$ cat src/rtl/motor_pkg.sv
// Shared command-word codes and FSM state type for the motor key command path
// and the downstream PWM/H-bridge driver.
package motor_pkg;

    localparam logic [7:0] STOP     = 8'h00;
    localparam logic [7:0] UP       = 8'h01;
    localparam logic [7:0] DOWN     = 8'h02;
    localparam logic [7:0] LEFT     = 8'h04;
    localparam logic [7:0] RIGHT    = 8'h08;
    localparam int         FAST_BIT = 6;
    localparam logic [7:0] DIR_MASK = 8'h0F;

    typedef enum logic [1:0] {
        IDLE  = 2'd0,
        DRIVE = 2'd1,
        DEAD  = 2'd2
    } motor_state_e;

    // Exactly one pressed direction yields its code; none or several mean stop.
    function automatic logic [7:0] encode_dir(input logic [3:0] db);
        logic [7:0] code;
        case (db)
            4'b0001: code = UP;
            4'b0010: code = DOWN;
            4'b0100: code = LEFT;
            4'b1000: code = RIGHT;
            default: code = STOP;
        endcase
        return code;
    endfunction

endpackage

$ cat src/rtl/key_debounce.sv
// Two-flop synchroniser followed by a saturating debounce counter for one
// asynchronous pushbutton input.
module key_debounce #(
    parameter int DEBOUNCE_CYCLES = 100000,
    parameter int CNT_W           = 17
) (
    input  logic clk,
    input  logic rst,
    input  logic din,
    output logic dout
);

    localparam logic [CNT_W-1:0] CNT_ZERO = {CNT_W{1'b0}};
    localparam logic [CNT_W-1:0] CNT_ONE  = {{(CNT_W-1){1'b0}}, 1'b1};
    localparam logic [CNT_W-1:0] CNT_MAX  = {CNT_W{1'b1}};
    localparam logic [CNT_W-1:0] CNT_LAST = CNT_W'(DEBOUNCE_CYCLES - 1);

    logic             sync1_r;
    logic             sync2_r;
    logic             db_r;
    logic [CNT_W-1:0] cnt_r;

    // Metastability filter for the raw button level.
    always_ff @(posedge clk or posedge rst) begin
        if (rst) begin
            sync1_r <= 1'b0;
            sync2_r <= 1'b0;
        end else begin
            sync1_r <= din;
            sync2_r <= sync1_r;
        end
    end

    // Accept the new level on the DEBOUNCE_CYCLES-th consecutive disagreeing cycle.
    always_ff @(posedge clk or posedge rst) begin
        if (rst) begin
            db_r  <= 1'b0;
            cnt_r <= CNT_ZERO;
        end else if (sync2_r == db_r) begin
            cnt_r <= CNT_ZERO;
        end else if (cnt_r >= CNT_LAST) begin
            db_r  <= sync2_r;
            cnt_r <= CNT_ZERO;
        end else if (cnt_r != CNT_MAX) begin
            cnt_r <= cnt_r + CNT_ONE;
        end else begin
            cnt_r <= cnt_r;
        end
    end

    assign dout = db_r;

endmodule

$ cat src/rtl/motor_key_cmd.sv
// Pushbutton-to-motor command stage: debounce, direction encode, fast toggle and
// reversal protection. Define MOTOR_KEY_DEADTIME_EN to insert stop cycles on reversal.
module motor_key_cmd
    import motor_pkg::*;
#(
    parameter int DEBOUNCE_CYCLES = 100000,
    parameter int DEADTIME_CYCLES = 50000,
    parameter int CNT_W           = 17
) (
    input  logic       clk,
    input  logic       rst,
    input  logic [4:0] btn,
    output logic [7:0] key_state,
    output logic       fast_led
);

    logic [4:0]   db_s;
    logic [7:0]   req_s;
    logic         fast_next_s;
    logic         fast_prev_r;
    motor_state_e state_r;
    motor_state_e state_next_s;
    logic [7:0]   cur_r;
    logic [7:0]   cur_next_s;
    logic [7:0]   key_next_s;
    logic [7:0]   key_state_r;

`ifdef MOTOR_KEY_DEADTIME_EN
    localparam logic [CNT_W-1:0] DEAD_ZERO = {CNT_W{1'b0}};
    localparam logic [CNT_W-1:0] DEAD_ONE  = {{(CNT_W-1){1'b0}}, 1'b1};
    localparam logic [CNT_W-1:0] DEAD_MAX  = {CNT_W{1'b1}};
    localparam logic [CNT_W-1:0] DEAD_LAST = CNT_W'(DEADTIME_CYCLES - 1);

    logic [CNT_W-1:0] dead_cnt_r;
    logic [CNT_W-1:0] dead_cnt_next_s;
`endif

    for (genvar i = 0; i < 5; i++) begin : g_db
        key_debounce #(
            .DEBOUNCE_CYCLES(DEBOUNCE_CYCLES),
            .CNT_W          (CNT_W)
        ) u_db (
            .clk (clk),
            .rst (rst),
            .din (btn[i]),
            .dout(db_s[i])
        );
    end

    assign req_s       = encode_dir(db_s[3:0]);
    // The fast flag lives in the output register itself; a held button toggles once.
    assign fast_next_s = key_state_r[FAST_BIT] ^ (db_s[4] & ~fast_prev_r);

    // Next state, latched direction and next command word.
    always_comb begin
        state_next_s = state_r;
        cur_next_s   = cur_r;
`ifdef MOTOR_KEY_DEADTIME_EN
        dead_cnt_next_s = dead_cnt_r;
`endif
        case (state_r)
            IDLE: begin
                if (req_s != STOP) begin
                    state_next_s = DRIVE;
                    cur_next_s   = req_s;
                end else begin
                    state_next_s = IDLE;
                end
            end
            DRIVE: begin
                if (req_s == cur_r) begin
                    state_next_s = DRIVE;
                end else if (req_s == STOP) begin
                    state_next_s = IDLE;
                end else begin
`ifdef MOTOR_KEY_DEADTIME_EN
                    state_next_s    = DEAD;
                    dead_cnt_next_s = DEAD_ZERO;
`else
                    state_next_s = DRIVE;
                    cur_next_s   = req_s;
`endif
                end
            end
`ifdef MOTOR_KEY_DEADTIME_EN
            DEAD: begin
                // Requests are only looked at on the final deadtime cycle.
                if (dead_cnt_r >= DEAD_LAST) begin
                    if (req_s == STOP) begin
                        state_next_s = IDLE;
                    end else begin
                        state_next_s = DRIVE;
                        cur_next_s   = req_s;
                    end
                end else if (dead_cnt_r != DEAD_MAX) begin
                    dead_cnt_next_s = dead_cnt_r + DEAD_ONE;
                end else begin
                    dead_cnt_next_s = dead_cnt_r;
                end
            end
`endif
            default: begin
                state_next_s = IDLE;
                cur_next_s   = STOP;
            end
        endcase

        if (state_next_s == DRIVE) begin
            key_next_s = cur_next_s & DIR_MASK;
        end else begin
            key_next_s = STOP;
        end
        key_next_s[FAST_BIT] = fast_next_s;
    end

    // State, direction, fast-edge history and registered command word.
    always_ff @(posedge clk or posedge rst) begin
        if (rst) begin
            state_r     <= IDLE;
            cur_r       <= STOP;
            fast_prev_r <= 1'b0;
            key_state_r <= 8'h00;
`ifdef MOTOR_KEY_DEADTIME_EN
            dead_cnt_r  <= DEAD_ZERO;
`endif
        end else begin
            state_r     <= state_next_s;
            cur_r       <= cur_next_s;
            fast_prev_r <= db_s[4];
            key_state_r <= key_next_s;
`ifdef MOTOR_KEY_DEADTIME_EN
            dead_cnt_r  <= dead_cnt_next_s;
`endif
        end
    end

    assign key_state = key_state_r;
    assign fast_led  = key_state_r[FAST_BIT];

endmodule
$ cat config.mk
export PLATFORM = ihp-sg13g2
export DESIGN_NAME = motor_key_cmd
export DESIGN_NICKNAME = d
export VERILOG_FILES = /design/src/rtl/motor_pkg.sv /design/src/rtl/key_debounce.sv /design/src/rtl/motor_key_cmd.sv
export SDC_FILE = /design/constraint.sdc
export NUM_CORES = 1
export LEC_CHECK = 0
export BUFFER_PORTS_ARGS = -buffer_cell sg13g2_buf_2
export CAP_MARGIN = 40
export CORE_MARGIN = 18
export CORE_UTILIZATION = 65
export DETAILED_ROUTE_END_ITERATION = 7
export PLACE_DENSITY = 0.9
export SYNTH_ARGS = -nofsm -noshare
export SYNTH_HDL_FRONTEND = slang
export SYNTH_SLANG_ARGS = --single-unit
$ cat constraint.sdc
create_clock -name clk -period 4.6 [get_ports clk]
set_clock_uncertainty 0.1 [all_clocks]
set_input_delay 0.69 -clock clk [delete_from_list [all_inputs] [get_ports clk]]
set_output_delay 0.69 -clock clk [all_outputs]
set_load 0.01 [all_outputs]
Word level (Yosys, flattened, before mapping)
Cells that the tools add are included.
Operators by class
  add/sub/neg operators: 5
  div/mod/pow operators: 0
  reduce and logical (&&, ||, !) cells: 14
  bitwise gates (word level): 8
  mux-type cells: 25
  shifts and indexed selects: 0
  equality and inequality tests: 20
  multipliers: 0
  magnitude comparators: 5
Operator list (number)
  17-bit 2-to-1 mux: 15
  17-bit by 1-bit adder with 17-bit output (second input constant): 5
  17-bit >= comparator (second input constant): 5
  17-bit != test (second input constant): 5
  8-bit 2-to-1 mux: 3
  4-bit one-hot mux with 4 select lines: 1
  8-bit one-hot mux with 2 select lines: 1
  3-bit nonzero test: 5
  2-bit AND reduction: 5
  8-bit == test: 1
  8-bit logical NOT: 1
  8-bit nonzero test: 1
  2-bit != test (second input constant): 3
  1-bit NOT: 6
  1-bit == test: 5
  2-bit by 1-bit == test with 1-bit output (second input constant): 2
  4-bit by 1-bit == test with 1-bit output (second input constant): 1
  4-bit by 2-bit == test with 1-bit output (second input constant): 1
  4-bit by 3-bit == test with 1-bit output (second input constant): 1
  4-bit == test (second input constant): 1
  4-bit 2-to-1 mux: 1
  2-bit one-hot mux with 2 select lines: 1
  1-bit 2-to-1 mux: 3
  3-bit AND reduction: 1
  3 further kinds: 3
Word-level totals
  latch bits: 0
  word-level logic and storage cells: 102
  RAM bits: 0
  register bits: 119
  output and inout port bits: 9
  memories: 0
  bits in read-only memories: 0

Depth between registers and ports, before layout
Gate-level depths: netlist of run 1.
  depth in word-level cells: 8
  gate-level depth with buffers: 8
  depth with buffers taken out: 4

Hierarchy
From an unflattened synthesis of run 1, not the netlist that was laid out.
Unflattened totals
  cell total of the unflattened synthesis: 541
  area total of the unflattened synthesis: 10080.8 µm²
Modules (own cells, without submodules)
  key_debounce: cells an instance 104, times used 5, area each 1923.3 µm², sequential area each 979.8 µm²
  motor_key_cmd: cells an instance 21, times used 1, area each 464.5 µm², sequential area each 293.9 µm²

Worst setup path after synthesis of run 1
No wires, ideal clock.
  path kind: reg-to-reg
  start point: reg g_db[4].u_db.cnt_r[0]
  end point: reg g_db[4].u_db.db_r
  data required time: 4.378 ns
  slack: 3.386 ns
  stages on the path, launching flop included: 8
  arrival time: 0.992 ns
  cells stage by stage: dfrbpq_1 -> buf_8 -> and4_1 -> buf_8 -> nand2_2 -> a221oi_1 -> buf_4 -> mux2_1
Between the ends
  cells in the longest elaborated chain, start to end: 2
RTL lines
  start: declaration: RTL line key_debounce.sv:21  | logic [CNT_W-1:0] cnt_r;
  start signal: assignment: RTL line key_debounce.sv:45  | cnt_r <= cnt_r + CNT_ONE;
  start signal: assignment: RTL line key_debounce.sv:47  | cnt_r <= cnt_r;
  17-bit >= comparator: RTL line key_debounce.sv:41  | end else if (cnt_r >= CNT_LAST) begin
  2-bit AND reduction (no source line)
  end signal: assignment: RTL line key_debounce.sv:42  | db_r <= sync2_r;
  end: declaration: RTL line key_debounce.sv:20  | logic db_r;
No other way between the ends.
A chain may end at the register's enable or synchronous reset.

Worst setup path in the final report of run 1
  start point: reg g_db[1].u_db.cnt_r[0]
  end point: reg g_db[1].u_db.cnt_r[15]
Between the ends
  cells in the longest elaborated chain, start to end: 4
  elaborated cells on any way between the ends: 7
  classes of those cells: add/sub (1); order compare (1); eq/ne (1); mux (3); reduce/logical (1)
RTL lines
  start: declaration: RTL line key_debounce.sv:21
  start signal: assignment: RTL line key_debounce.sv:45
  start signal: assignment: RTL line key_debounce.sv:47
  17-bit by 1-bit adder with 17-bit output: RTL line key_debounce.sv:45
  17-bit 2-to-1 mux: RTL line key_debounce.sv:44  | end else if (cnt_r != CNT_MAX) begin
  17-bit 2-to-1 mux: RTL line key_debounce.sv:41
  17-bit 2-to-1 mux: RTL line key_debounce.sv:39  | end else if (sync2_r == db_r) begin
Parallel ways exist; a longest one is shown, timed or not. The select of a mux whose other input is x is not followed.

==> results of run 1 <==
[final cells by class]
cell class | count | area [um^2]
clock buffer | 17 | 392
clock inverter | 6 | 32.7
fill | 593 | 4350
inverter | 10 | 54.4
multi-input combinational | 325 | 3560
sequential | 106 | 5190
tie | 3 | 21.8
timing repair buffer | 53 | 406
[per-layer routing]
metal,wire (um),global-route usage,up-vias
Metal5,0,0,-
Metal4,399,0.000567,0
Metal3,5220,0.106,103
Metal2,6980,0.203,1637
Metal1,-,-,1860
[cells by family (layout without fill, tap and decap cells)]
family / count (synthesis) / count (layout)
buffers and inverters: 53 / 86
xor gates and xnor gates: 81 / 81
other: 1 / 3
and+or+nand+nor: 224 / 224
DFF: 106 / 106
AOI/OAI and AO/OA: 15 / 15
muxes: 5 / 5
[layout by cell type, fill, tap and decap left out]
master,synthesis,routed
nand2b_1,1,1
a21oi_1,5,5
o21ai_1,5,5
buf_8,12,16
nor3_1,103,103
nor2_1,4,4
a221oi_1,5,5
and3_1,1,1
nand4_1,23,23
and2_1,11,11
nand2_2,5,5
and4_1,7,7
nand2_1,19,19
nor4_1,26,26
buf_4,5,1
buf_1,18,41
xor2_1,30,30
nand3_1,24,24
xnor2_1,51,51
dfrbpq_1,106,106
buf_2,8,12
mux2_1,5,5
tielo,1,3
inv_1,10,16
[stage by stage]
step / instances / setup WS [ns] / power, mW / util
after floorplan: 487 / 1.78 / 1.31 / -
after global placement: 497 / 2.70 / 1.31 / 0.659
after detailed placement: 497 / 2.66 / 1.32 / 0.659
after CTS: 520 / 2.89 / 1.79 / 0.690
after global routing: 520 / 2.71 / 1.82 / 0.690
final: 520 / 2.87 / 1.78 / 0.690
[worst min path at each step]
stage / from / to / slack, ns / cells past startpoint
floorplan: g_db[0].u_db.sync1_r / g_db[0].u_db.sync2_r / 0.08 / 0
global placement: g_db[2].u_db.sync1_r / g_db[2].u_db.sync2_r / 0.08 / 0
detailed placement: g_db[3].u_db.sync1_r / g_db[3].u_db.sync2_r / 0.09 / 0
CTS: g_db[2].u_db.sync1_r / g_db[2].u_db.sync2_r / 0.1 / 0
global route: g_db[2].u_db.sync1_r / g_db[2].u_db.sync2_r / 0.09 / 0
finish: g_db[2].u_db.sync1_r / g_db[2].u_db.sync2_r / 0.09 / 0
[state kept, by name, summed over array words and instances, names as in the netlist]
name / flops
g_db.u_db.cnt_r: 85
g_db.u_db.dout: 5
g_db.u_db.sync1_r: 5
g_db.u_db.sync2_r: 5
key_state: 5
fast_prev_r: 1
[power breakdown]
| part | total [mW] | internal, mW | switching [mW] |
|---|---|---|---|
| sequential | 1.27 | 1.26 | 0.0106 |
| combinational | 0.0340 | 0.0112 | 0.0227 |
| clock | 0.473 | 0.266 | 0.207 |
| total | 1.78 | 1.54 | 0.240 |
[worst max-delay path, stage by stage (launching register included)]
cell      delay (ns)
dfrbpq_1        0.25
and4_1          0.23
nand2_2         0.09
a221oi_1        0.45
buf_1           0.27
buf_1           0.15
nor3_1          0.06
==> out/summary.txt, run 1 <==
Total Routing Usage GR - 0.0745
Synth Area per Inst - 19.3 um^2
CTS Buf Count - 17
Setup_tns - 0 ns
Final HPWL DP - 9170 um
Via count - 3600
Die X - 156 um
Cells after Synth - 485
Io pins - 16
# diodes - 0
Normalized max-slew margin - 0.785
Yosys Warn Count - 1
Die area - 0.0244 mm^2
Port Buffers - 12
Crit path time final - 1.73 ns
FF-to-FF End - g_db[1].u_db.cnt_r[15]
CTS Sinks - 106
Crit path DAT - 1.85 ns
Reg2reg start - g_db[1].u_db.cnt_r[0]
Fin Hold WS - 0.0947 ns
Cell leakage power - 325 nW
Post-cts gate resize count - 0
First-pass iteration count of the detailed router - 4
Crit. End Element - register
Number of global-route vias before repair - 3575
Fraction of the mapped netlist area in compound gates - 0.0174
Nets - 523
Largest family of logic cells by synthesized area - simple AND/OR/NAND/NOR gates
Routed wire length - 12600 um
CTS H-tree depth - 4
Most numerous cell in the Yosys netlist - dfrbpq_1
Pin count of the biggest net entering global routing - 17
Setup Buffers After CTS - 0
Worst slew pin tran - 0.540 ns
Area growth, synth to finish - 3.06%
Starting density of the core - 0.669
Crit path kind - register to register
Final Hold Vio Count - 0
Final instance area - 0.00966 mm^2
R2r setup slk - 2.87 ns
CORE AREA - 0.0140 mm^2
RSZ-0062 raised after global routing - no
Top-area cell type share of the netlist area - 0.554
# setup viols final - 0
Xor-xnor portion of the synthesized cell area - 0.125
Post-Syn Area - 0.00937 mm^2
CP max FO - 8
Number of routed nets with antenna violations - 0
Max VDD drop - 1.91 mV
# Taps - 0
First-pass GRT wire length - 21300 um
GR Overflow Total - 0
Max Root-Sink Buffers - 2
Clk pin slew, worst setup/hold paths - 0.04 ns
Max Cap Violations - 0
Crit start category - register
Period utilization - 0.376
Post-synth top area cell - dfrbpq_1
CP endpoint - g_db[1].u_db.cnt_r[15]
Share of layout cells above drive strength 1 - 0.0654
Yosys cell types - 24
Sequential share of the synthesized area - 0.554
Top cell types by occurrence after synthesis - dfrbpq_1 (106), nor3_1 (103), xnor2_1 (51)
Core Rows - 31
Failing checks - max-fanout violations
Portion of netlist area occupied by mux cells - 0.00968
Main synth FF type - dfrbpq_1
Clock root cell - buf_4
Max-fanout violation count - 1
Required @ worst endpoint - 4.72 ns
Critical path origin - g_db[1].u_db.cnt_r[0]
Die Y - 156 um
Vias per cell - 6.92
Fin. max-slew vios - 0
Synth top area cells - dfrbpq_1 (55%), nor3_1 (10%), xnor2_1 (7.9%), xor2_1 (4.6%), buf_8 (3.0%)
HP Class - register to register
Pwr dens - 184 mW/mm^2
CTS tree - built
Hold buffer count at cts - 0
Max frequency - 578 MHz
Drt drc - 0
Simple-Gate Fraction of Synth Area - 0.227
DR iter-0 viols - 303
Wire per inst - 24.2 um
Reg2Reg Depth - 6
Clock Latency Late Sink - 0.34 ns
Seq cells post-synth - 106
Gpl congestion - 0.469
Status - finished with violations
Initial antenna violation count - 0
DP Area - 0.00924 mm^2
No activity file was read; power rests on OpenSTA's default activity.
==> run 2: changes to the inputs <==
ABC_AREA = 1   (was unset)
CORE_UTILIZATION = 60   (was 65)
PLACE_DENSITY = 0.85   (was 0.9)
clock period = 1.8 ns   (was 4.6 ns; I/O delays follow)
==> run 2 against run 1 <==
  * Count of clock-buffer cells in the layout is the same
  * Cell count is 9.0% higher
  * The run still ends with max-fanout violations unresolved
  * Hold slack worse by 0.017 ns
  * Synthesized cell count grew 4.3%
  * Largest power group unchanged
  * Routed wire length decreased by 13%
  * Register-to-register slack got worse by 2.7 ns
  * Die area fell by 1.8%
  * First-iteration DRC count down 30%
==> out/summary.txt, run 2 <==
Main synth FF type - dfrbpq_1
Seq cells post-synth - 106 (unchanged)
Leading cell type in the layout, fill and taps excluded - dfrbpq_1
Top cell types by occurrence after synthesis - dfrbpq_1 (106), inv_1 (91), nor2_1 (81)
First-pass GRT wire length - 18700 um (-12%)
CP max FO - 5 (-3)
Fin. max-slew vios - 0 (unchanged)
Clock root cell - buf_4
CTS H-tree depth - 4 (unchanged)
Post-Syn Area - 0.00845 mm^2 (-9.8%)
# setup viols final - 0 (unchanged)
Sequential share of the synthesized area - 0.614 (+0.0604)
Die Y - 155 um (-0.90%)
CTS Buf Count - 17 (unchanged)
HP Class - primary input to asynchronous set/reset pin
Die area - 0.0239 mm^2 (-1.8%)
Cell leakage power - 340 nW (+4.4%)
Final instance area - 0.00923 mm^2 (-4.5%)
Required @ worst endpoint - 1.91 ns (-2.81 ns)
Crit. End Element - register
Pwr dens - 491 mW/mm^2 (+170%)
CTS Sinks - 106 (unchanged)
Failing checks - max-fanout violations
Pin count of the biggest net entering global routing - 17 (unchanged)
Via count - 3370 (-6.4%)
Total Routing Usage GR - 0.0656 (-0.00894)
Clock Latency Late Sink - 0.33 ns (about the same)
Max-fanout violation count - 1 (unchanged)
Io pins - 16 (unchanged)
Initial antenna violation count - 0 (unchanged)
Filler cell count - 619 (+4.4%)
Number of global-route vias before repair - 3404 (-4.8%)
Max frequency - 613 MHz (+6.0%)
Yosys Warn Count - 1 (unchanged)
# Taps - 0 (unchanged)
CTS tree - built
# diodes - 0 (unchanged)
Gpl congestion - 0.478 (+1.8%)
Share of layout cells above drive strength 1 - 0.0882 (+0.0228)
Crit path time final - 1.63 ns (-0.0984 ns)
Cells after Synth - 506 (+4.3%)
Normalized max-slew margin - 0.894 (+0.109)
Max VDD drop - 9.01 mV (+370%)
Most numerous cell in the Yosys netlist - dfrbpq_1
Worst slew pin tran - 0.266 ns (-0.274 ns)
Critical path origin - g_db[4].u_db.cnt_r[0]
Die X - 155 um (-0.90%)
DR iter-0 viols - 213 (-30%)
Drt drc - 0 (unchanged)
Wire per inst - 19.2 um (-21%)
Core Rows - 31 (unchanged)
Post-synth top area cell - dfrbpq_1
Synth top area cells - dfrbpq_1 (61%), nor2_1 (7.0%), nor3_1 (6.2%), inv_1 (5.9%), nand2_1 (4.6%)
Crit path kind - register to register
Crit path DAT - 1.74 ns (-0.11 ns)
Max Root-Sink Buffers - 2 (unchanged)
Max Cap Violations - 0 (unchanged)
Status - finished with violations
Vias per cell - 5.94 (-14%)
First-pass iteration count of the detailed router - 4 (unchanged)
Commonest cells after routing, fill and taps aside - dfrbpq_1 (106), inv_1 (96), nor2_1 (81)
Number of flip-flops in the largest register - 85 (unchanged)
Routed wire length - 10900 um (-13%)
Synth Area per Inst - 16.7 um^2 (-14%)
Reg2reg start - g_db[4].u_db.cnt_r[0]
Nets - 570 (+9.0%)
Crit start category - register
GR Overflow Total - 0 (unchanged)
Port Buffers - 12 (unchanged)
Yosys cell types - 18 (-25%)
Final Hold Vio Count - 0 (unchanged)
Starting density of the core - 0.611 (-0.0585)
Register bank with the most flops - g_db.u_db.cnt_r
Fin Hold WS - 0.0774 ns (-0.0173 ns)
Number of routed nets with antenna violations - 0 (unchanged)
DP Area - 0.00871 mm^2 (-5.7%)
Period utilization - 0.907 (+0.531)
Area growth, synth to finish - 9.19%
Clk pin slew, worst setup/hold paths - 0.04 ns (about the same)
CORE AREA - 0.0138 mm^2 (-1.2%)
Final HPWL DP - 8060 um (-12%)
Top-area cell type share of the netlist area - 0.614 (+0.0604)
==> run 2: cell type report <==
| cell class | count | area [um^2] | area share |
|---|---|---|---|
| sequential | 106 | 5190 | 0.563 |
| multi-input combinational | 299 | 2690 | 0.292 |
| inverter | 91 | 497 | 0.0539 |
| timing repair buffer | 45 | 401 | 0.0435 |
| clock buffer | 17 | 392 | 0.0425 |
| clock inverter | 6 | 32.7 | 0.00354 |
| tie | 3 | 21.8 | 0.00236 |
==> run 2: per-layer routing <==
layer   vias up  routed length [um]  global-route usage
Metal1     1816                   -                   -
Metal2     1497                6380               0.182
Metal3       57                4260              0.0914
Metal4        0                 270                   0
Metal5        -                   0                   0
==> run 2: power breakdown <==
group / switching (mW) / internal, mW
clock network: 0.536 / 0.680
registers: 0.0112 / 3.21
logic: 0.0671 / 0.0308
total: 0.614 / 3.92
==> run 2: cell families after synthesis <==
| family | count (synthesis) | share of synthesized area |
|---|---|---|
| simple gates | 249 | 0.255 |
| flops | 106 | 0.614 |
| buf+inv | 100 | 0.0663 |
| compound gates | 35 | 0.0376 |
| xor+xnor | 15 | 0.0258 |
| other cells | 1 | 0.000859 |
==> run 2: through the flow <==
step | total power [mW] | setup TNS [ns] | setup WS [ns] | cells | util
6_report | 4.53 | 0 | 0.167 | 567 | 0.667
5_1_grt | 4.66 | -0.0768 | -0.0456 | 567 | 0.667
4_1_cts | 4.56 | 0 | 0.181 | 566 | 0.666
3_5_place_dp | 3.35 | 0 | 0.207 | 538 | 0.630
3_3_place_gp | 3.34 | 0 | 0.293 | 538 | 0.630
2_1_floorplan | 3.32 | 0 | 0.294 | 508 | -
==> run 2: path summary, 6_finish.rpt <==
check / end / slack, ns / cells past startpoint
max reg2reg: g_db[4].u_db.cnt_r[16] / 0.17 / 9
max: g_db[4].u_db.cnt_r[16] / 0.17 / 9
min reg2reg: g_db[2].u_db.sync2_r / 0.10 / 0
max in group asynchronous: g_db[3].u_db.cnt_r[2] / 1.00 / 4
min in group clk: g_db[2].u_db.sync2_r / 0.10 / 0
min: key_state[6] / 0.08 / 2
==> run 2: worst max-delay path: stages, from the launching register on <==
cell	delay [ns]
dfrbpq_1	0.21
nand2_2	0.09
nor3_2	0.12
nand4_1	0.14
buf_2	0.12
nor3_2	0.17
nand3_1	0.17
nor3_2	0.17
nand3_1	0.14
a21oi_1	0.08
==> run 2: repair_timing <==
action                                  CTS  global route
resized for setup                         0             0
endpoints found under the setup margin    0             1
setup buffers                             0             1
endpoints found under the hold margin     5             0
hold buffers                              5             0
==> run 3: changes to the inputs <==
==> constraint.sdc (replaced) <==
create_clock -name clk -period 1.8 [get_ports clk]
set_clock_uncertainty 0.1 [all_clocks]
set_input_delay 0.09 -clock clk [delete_from_list [all_inputs] [get_ports clk]]
set_output_delay 0.09 -clock clk [all_outputs]
set_load 0.01 [all_outputs]
==> run 3 against run 2 <==
  * The run still ends with max-fanout violations unresolved
  * First-iteration DRC count rose by 2.8%
  * Combinational power rose by 2%
  * Clock power barely moved
  * Routed wire length rose by 1.2%
  * Worst setup slack improved by 0.040 ns
  * Register-to-register slack improved by 0.04 ns
  * Sequential share of layout area fell by 0.19 points
  * Flip-flop and latch count did not move
  * Cell count rose by 0.53%
  * Count of clock-buffer cells in the layout did not move
  * Final area rose by 0.33%
  * Fmax rose by 2.5%
  * Critical endpoint is now g_db[2].u_db.cnt_r[15]
  * Largest power group unchanged
==> out/summary.txt, run 3 (synthesized netlist as in run 2, its figures left out) <==
First-pass GRT wire length - 19200 um (+2.9%)
# setup viols final - 0 (unchanged)
Routed wire length - 11000 um (+1.2%)
Fin. max-slew vios - 0 (unchanged)
Post-cts gate resize count - 0 (unchanged)
# Taps - 0 (unchanged)
Status - finished with violations
Leading cell type in the layout, fill and taps excluded - dfrbpq_1
Worst slew pin tran - 0.270 ns (+0.00360 ns)
CTS H-tree depth - 4 (unchanged)
Max Root-Sink Buffers - 2 (unchanged)
Die Y - 155 um (unchanged)
Share of layout cells above drive strength 1 - 0.0877 (-0.000464)
DR iter-0 viols - 219 (+2.8%)
CTS Sinks - 106 (unchanged)
Placed Instances - 537 (-0.19%)
Pwr dens - 489 mW/mm^2 (-0.44%)
Pre-CTS setup slack - 0.217 ns (+0.0107 ns)
First-pass iteration count of the detailed router - 4 (unchanged)
Clk pin slew, worst setup/hold paths - 0.04 ns (about the same)
Die area - 0.0239 mm^2 (unchanged)
# diodes - 0 (unchanged)
Reg2Reg Depth - 10 (+1)
Cell leakage power - 339 nW (-0.27%)
CTS tree - built
CTS Buf Count - 17 (unchanged)
Failing checks - max-fanout violations
Register bank with the most flops - g_db.u_db.cnt_r
CORE AREA - 0.0138 mm^2 (unchanged)
Max-fanout violation count - 1 (unchanged)
Crit path time final - 1.59 ns (-0.0396 ns)
Crit. End Element - register
Max VDD drop - 6.84 mV (-24%)
Final HPWL DP - 8160 um (+1.3%)
Number of flip-flops in the largest register - 85 (unchanged)
Multi-input logic area - 0.00269 mm^2 (unchanged)
Filler cell count - 625 (+0.97%)
GR Overflow Total - 0 (unchanged)
Via count - 3352 (-0.53%)
Normalized max-slew margin - 0.892 (-0.00143)
Die X - 155 um (unchanged)
Number of global-route vias before repair - 3428 (+0.71%)
Gpl congestion - 0.478 (about the same)
Final Hold Vio Count - 0 (unchanged)
Port Buffers - 12 (unchanged)
Required @ worst endpoint - 1.92 ns (about the same)
Final Core Density - 0.669 (+0.00223)
Commonest cells after routing, fill and taps aside - dfrbpq_1 (106), inv_1 (96), nor2_1 (81)
RSZ-0062 raised after global routing - no
Wire per inst - 19.4 um (+0.70%)
WHS Path Cells - 0
Final worst slack - 0.207 ns (+0.0396 ns)
Post-route non-filler standard cell count - 570 (+0.53%)
Max frequency - 628 MHz (+2.5%)
Area growth, synth to finish - 9.55%
Io pins - 16 (unchanged)
Clock Latency Late Sink - 0.34 ns (about the same)
Max Cap Violations - 0 (unchanged)
Total Routing Usage GR - 0.0668 (+0.00121)
Period utilization - 0.885 (-0.0220)
Crit path kind - register to register
HP Class - register to register
Initial antenna violation count - 0 (unchanged)
Crit path DAT - 1.71 ns (-0.03 ns)
Vias per cell - 5.88 (-1.1%)
Clock root cell - buf_4
Nets - 573 (+0.53%)
Pin count of the biggest net entering global routing - 17 (unchanged)
Core Rows - 31 (unchanged)
Setup_tns - 0 ns (unchanged)
Crit start category - register
Drt drc - 0 (unchanged)
Starting density of the core - 0.611 (unchanged)
CP max FO - 5 (unchanged)
Register area - 0.00519 mm^2 (unchanged)
Number of routed nets with antenna violations - 0 (unchanged)
run 3: worst max-delay path: stages (launching register included):
cell and delay [ns]:
dfrbpq_1 0.20, nand2_1 0.12, nor3_2 0.13, nand3_1 0.14, nor3_2 0.15, nand3_1 0.15
nor3_2 0.18, nand3_1 0.14, nand2_1 0.06, nand2_1 0.05, nor2b_1 0.06
run 3: layer usage:
metal / wire length (um) / part of all wire / up-vias / GRT usage
Metal1: - / - / 1816 / -
Metal3: 4270 / 0.39 / 41 / 0.0942
Metal4: 192 / 0.017 / 0 / 0.00173
Metal2: 6580 / 0.60 / 1495 / 0.182
Metal5: 0 / 0 / - / 0
run 3: final timing paths:
kind	endpoint	slack, ns	startpoint
worst max-delay path	g_db[2].u_db.cnt_r[15]	0.21	g_db[2].u_db.cnt_r[0]
worst min-delay path	g_db[4].u_db.sync2_r	0.1	g_db[4].u_db.sync1_r
worst max register to register	g_db[2].u_db.cnt_r[15]	0.21	g_db[2].u_db.cnt_r[0]
worst min register to register	g_db[4].u_db.sync2_r	0.1	g_db[4].u_db.sync1_r
max in group asynchronous	g_db[4].u_db.cnt_r[1]	0.76	rst
min in group asynchronous	fast_prev_r	0.27	rst
run 3: cell type report:
type                    count  share of cell area
clock buffers              17              0.0423
clock inverters             6             0.00353
inverters                  91              0.0537
multi-input cells         299               0.291
flip-flops and latches    106               0.561
tie cells                   3             0.00235
repair buffers             48              0.0466
run 3: repair_timing:
action | CTS | global route
endpoints found under the hold margin | 7 | 0
endpoints found under the setup margin | 0 | 2
hold buffers | 6 | 0
setup buffers | 0 | 4
run 3: report_power, final:
group	total, mW	switching, mW	internal [mW]
Combinational	0.0996	0.0677	0.0319
Sequential	3.22	0.0111	3.21
Clock	1.21	0.529	0.681
Total	4.53	0.607	3.92
run 3: through the flow:
stage | total power, mW | hold slack [ns] | area (um^2)
finish | 4.53 | 0.0955 | 9260
global route | 4.65 | 0.0872 | 9260
CTS | 4.55 | 0.0923 | 9230
detailed placement | 3.35 | 0.0811 | 8710
global placement | 3.34 | 0.0807 | 8710
floorplan | 3.32 | 0.0222 | 8470
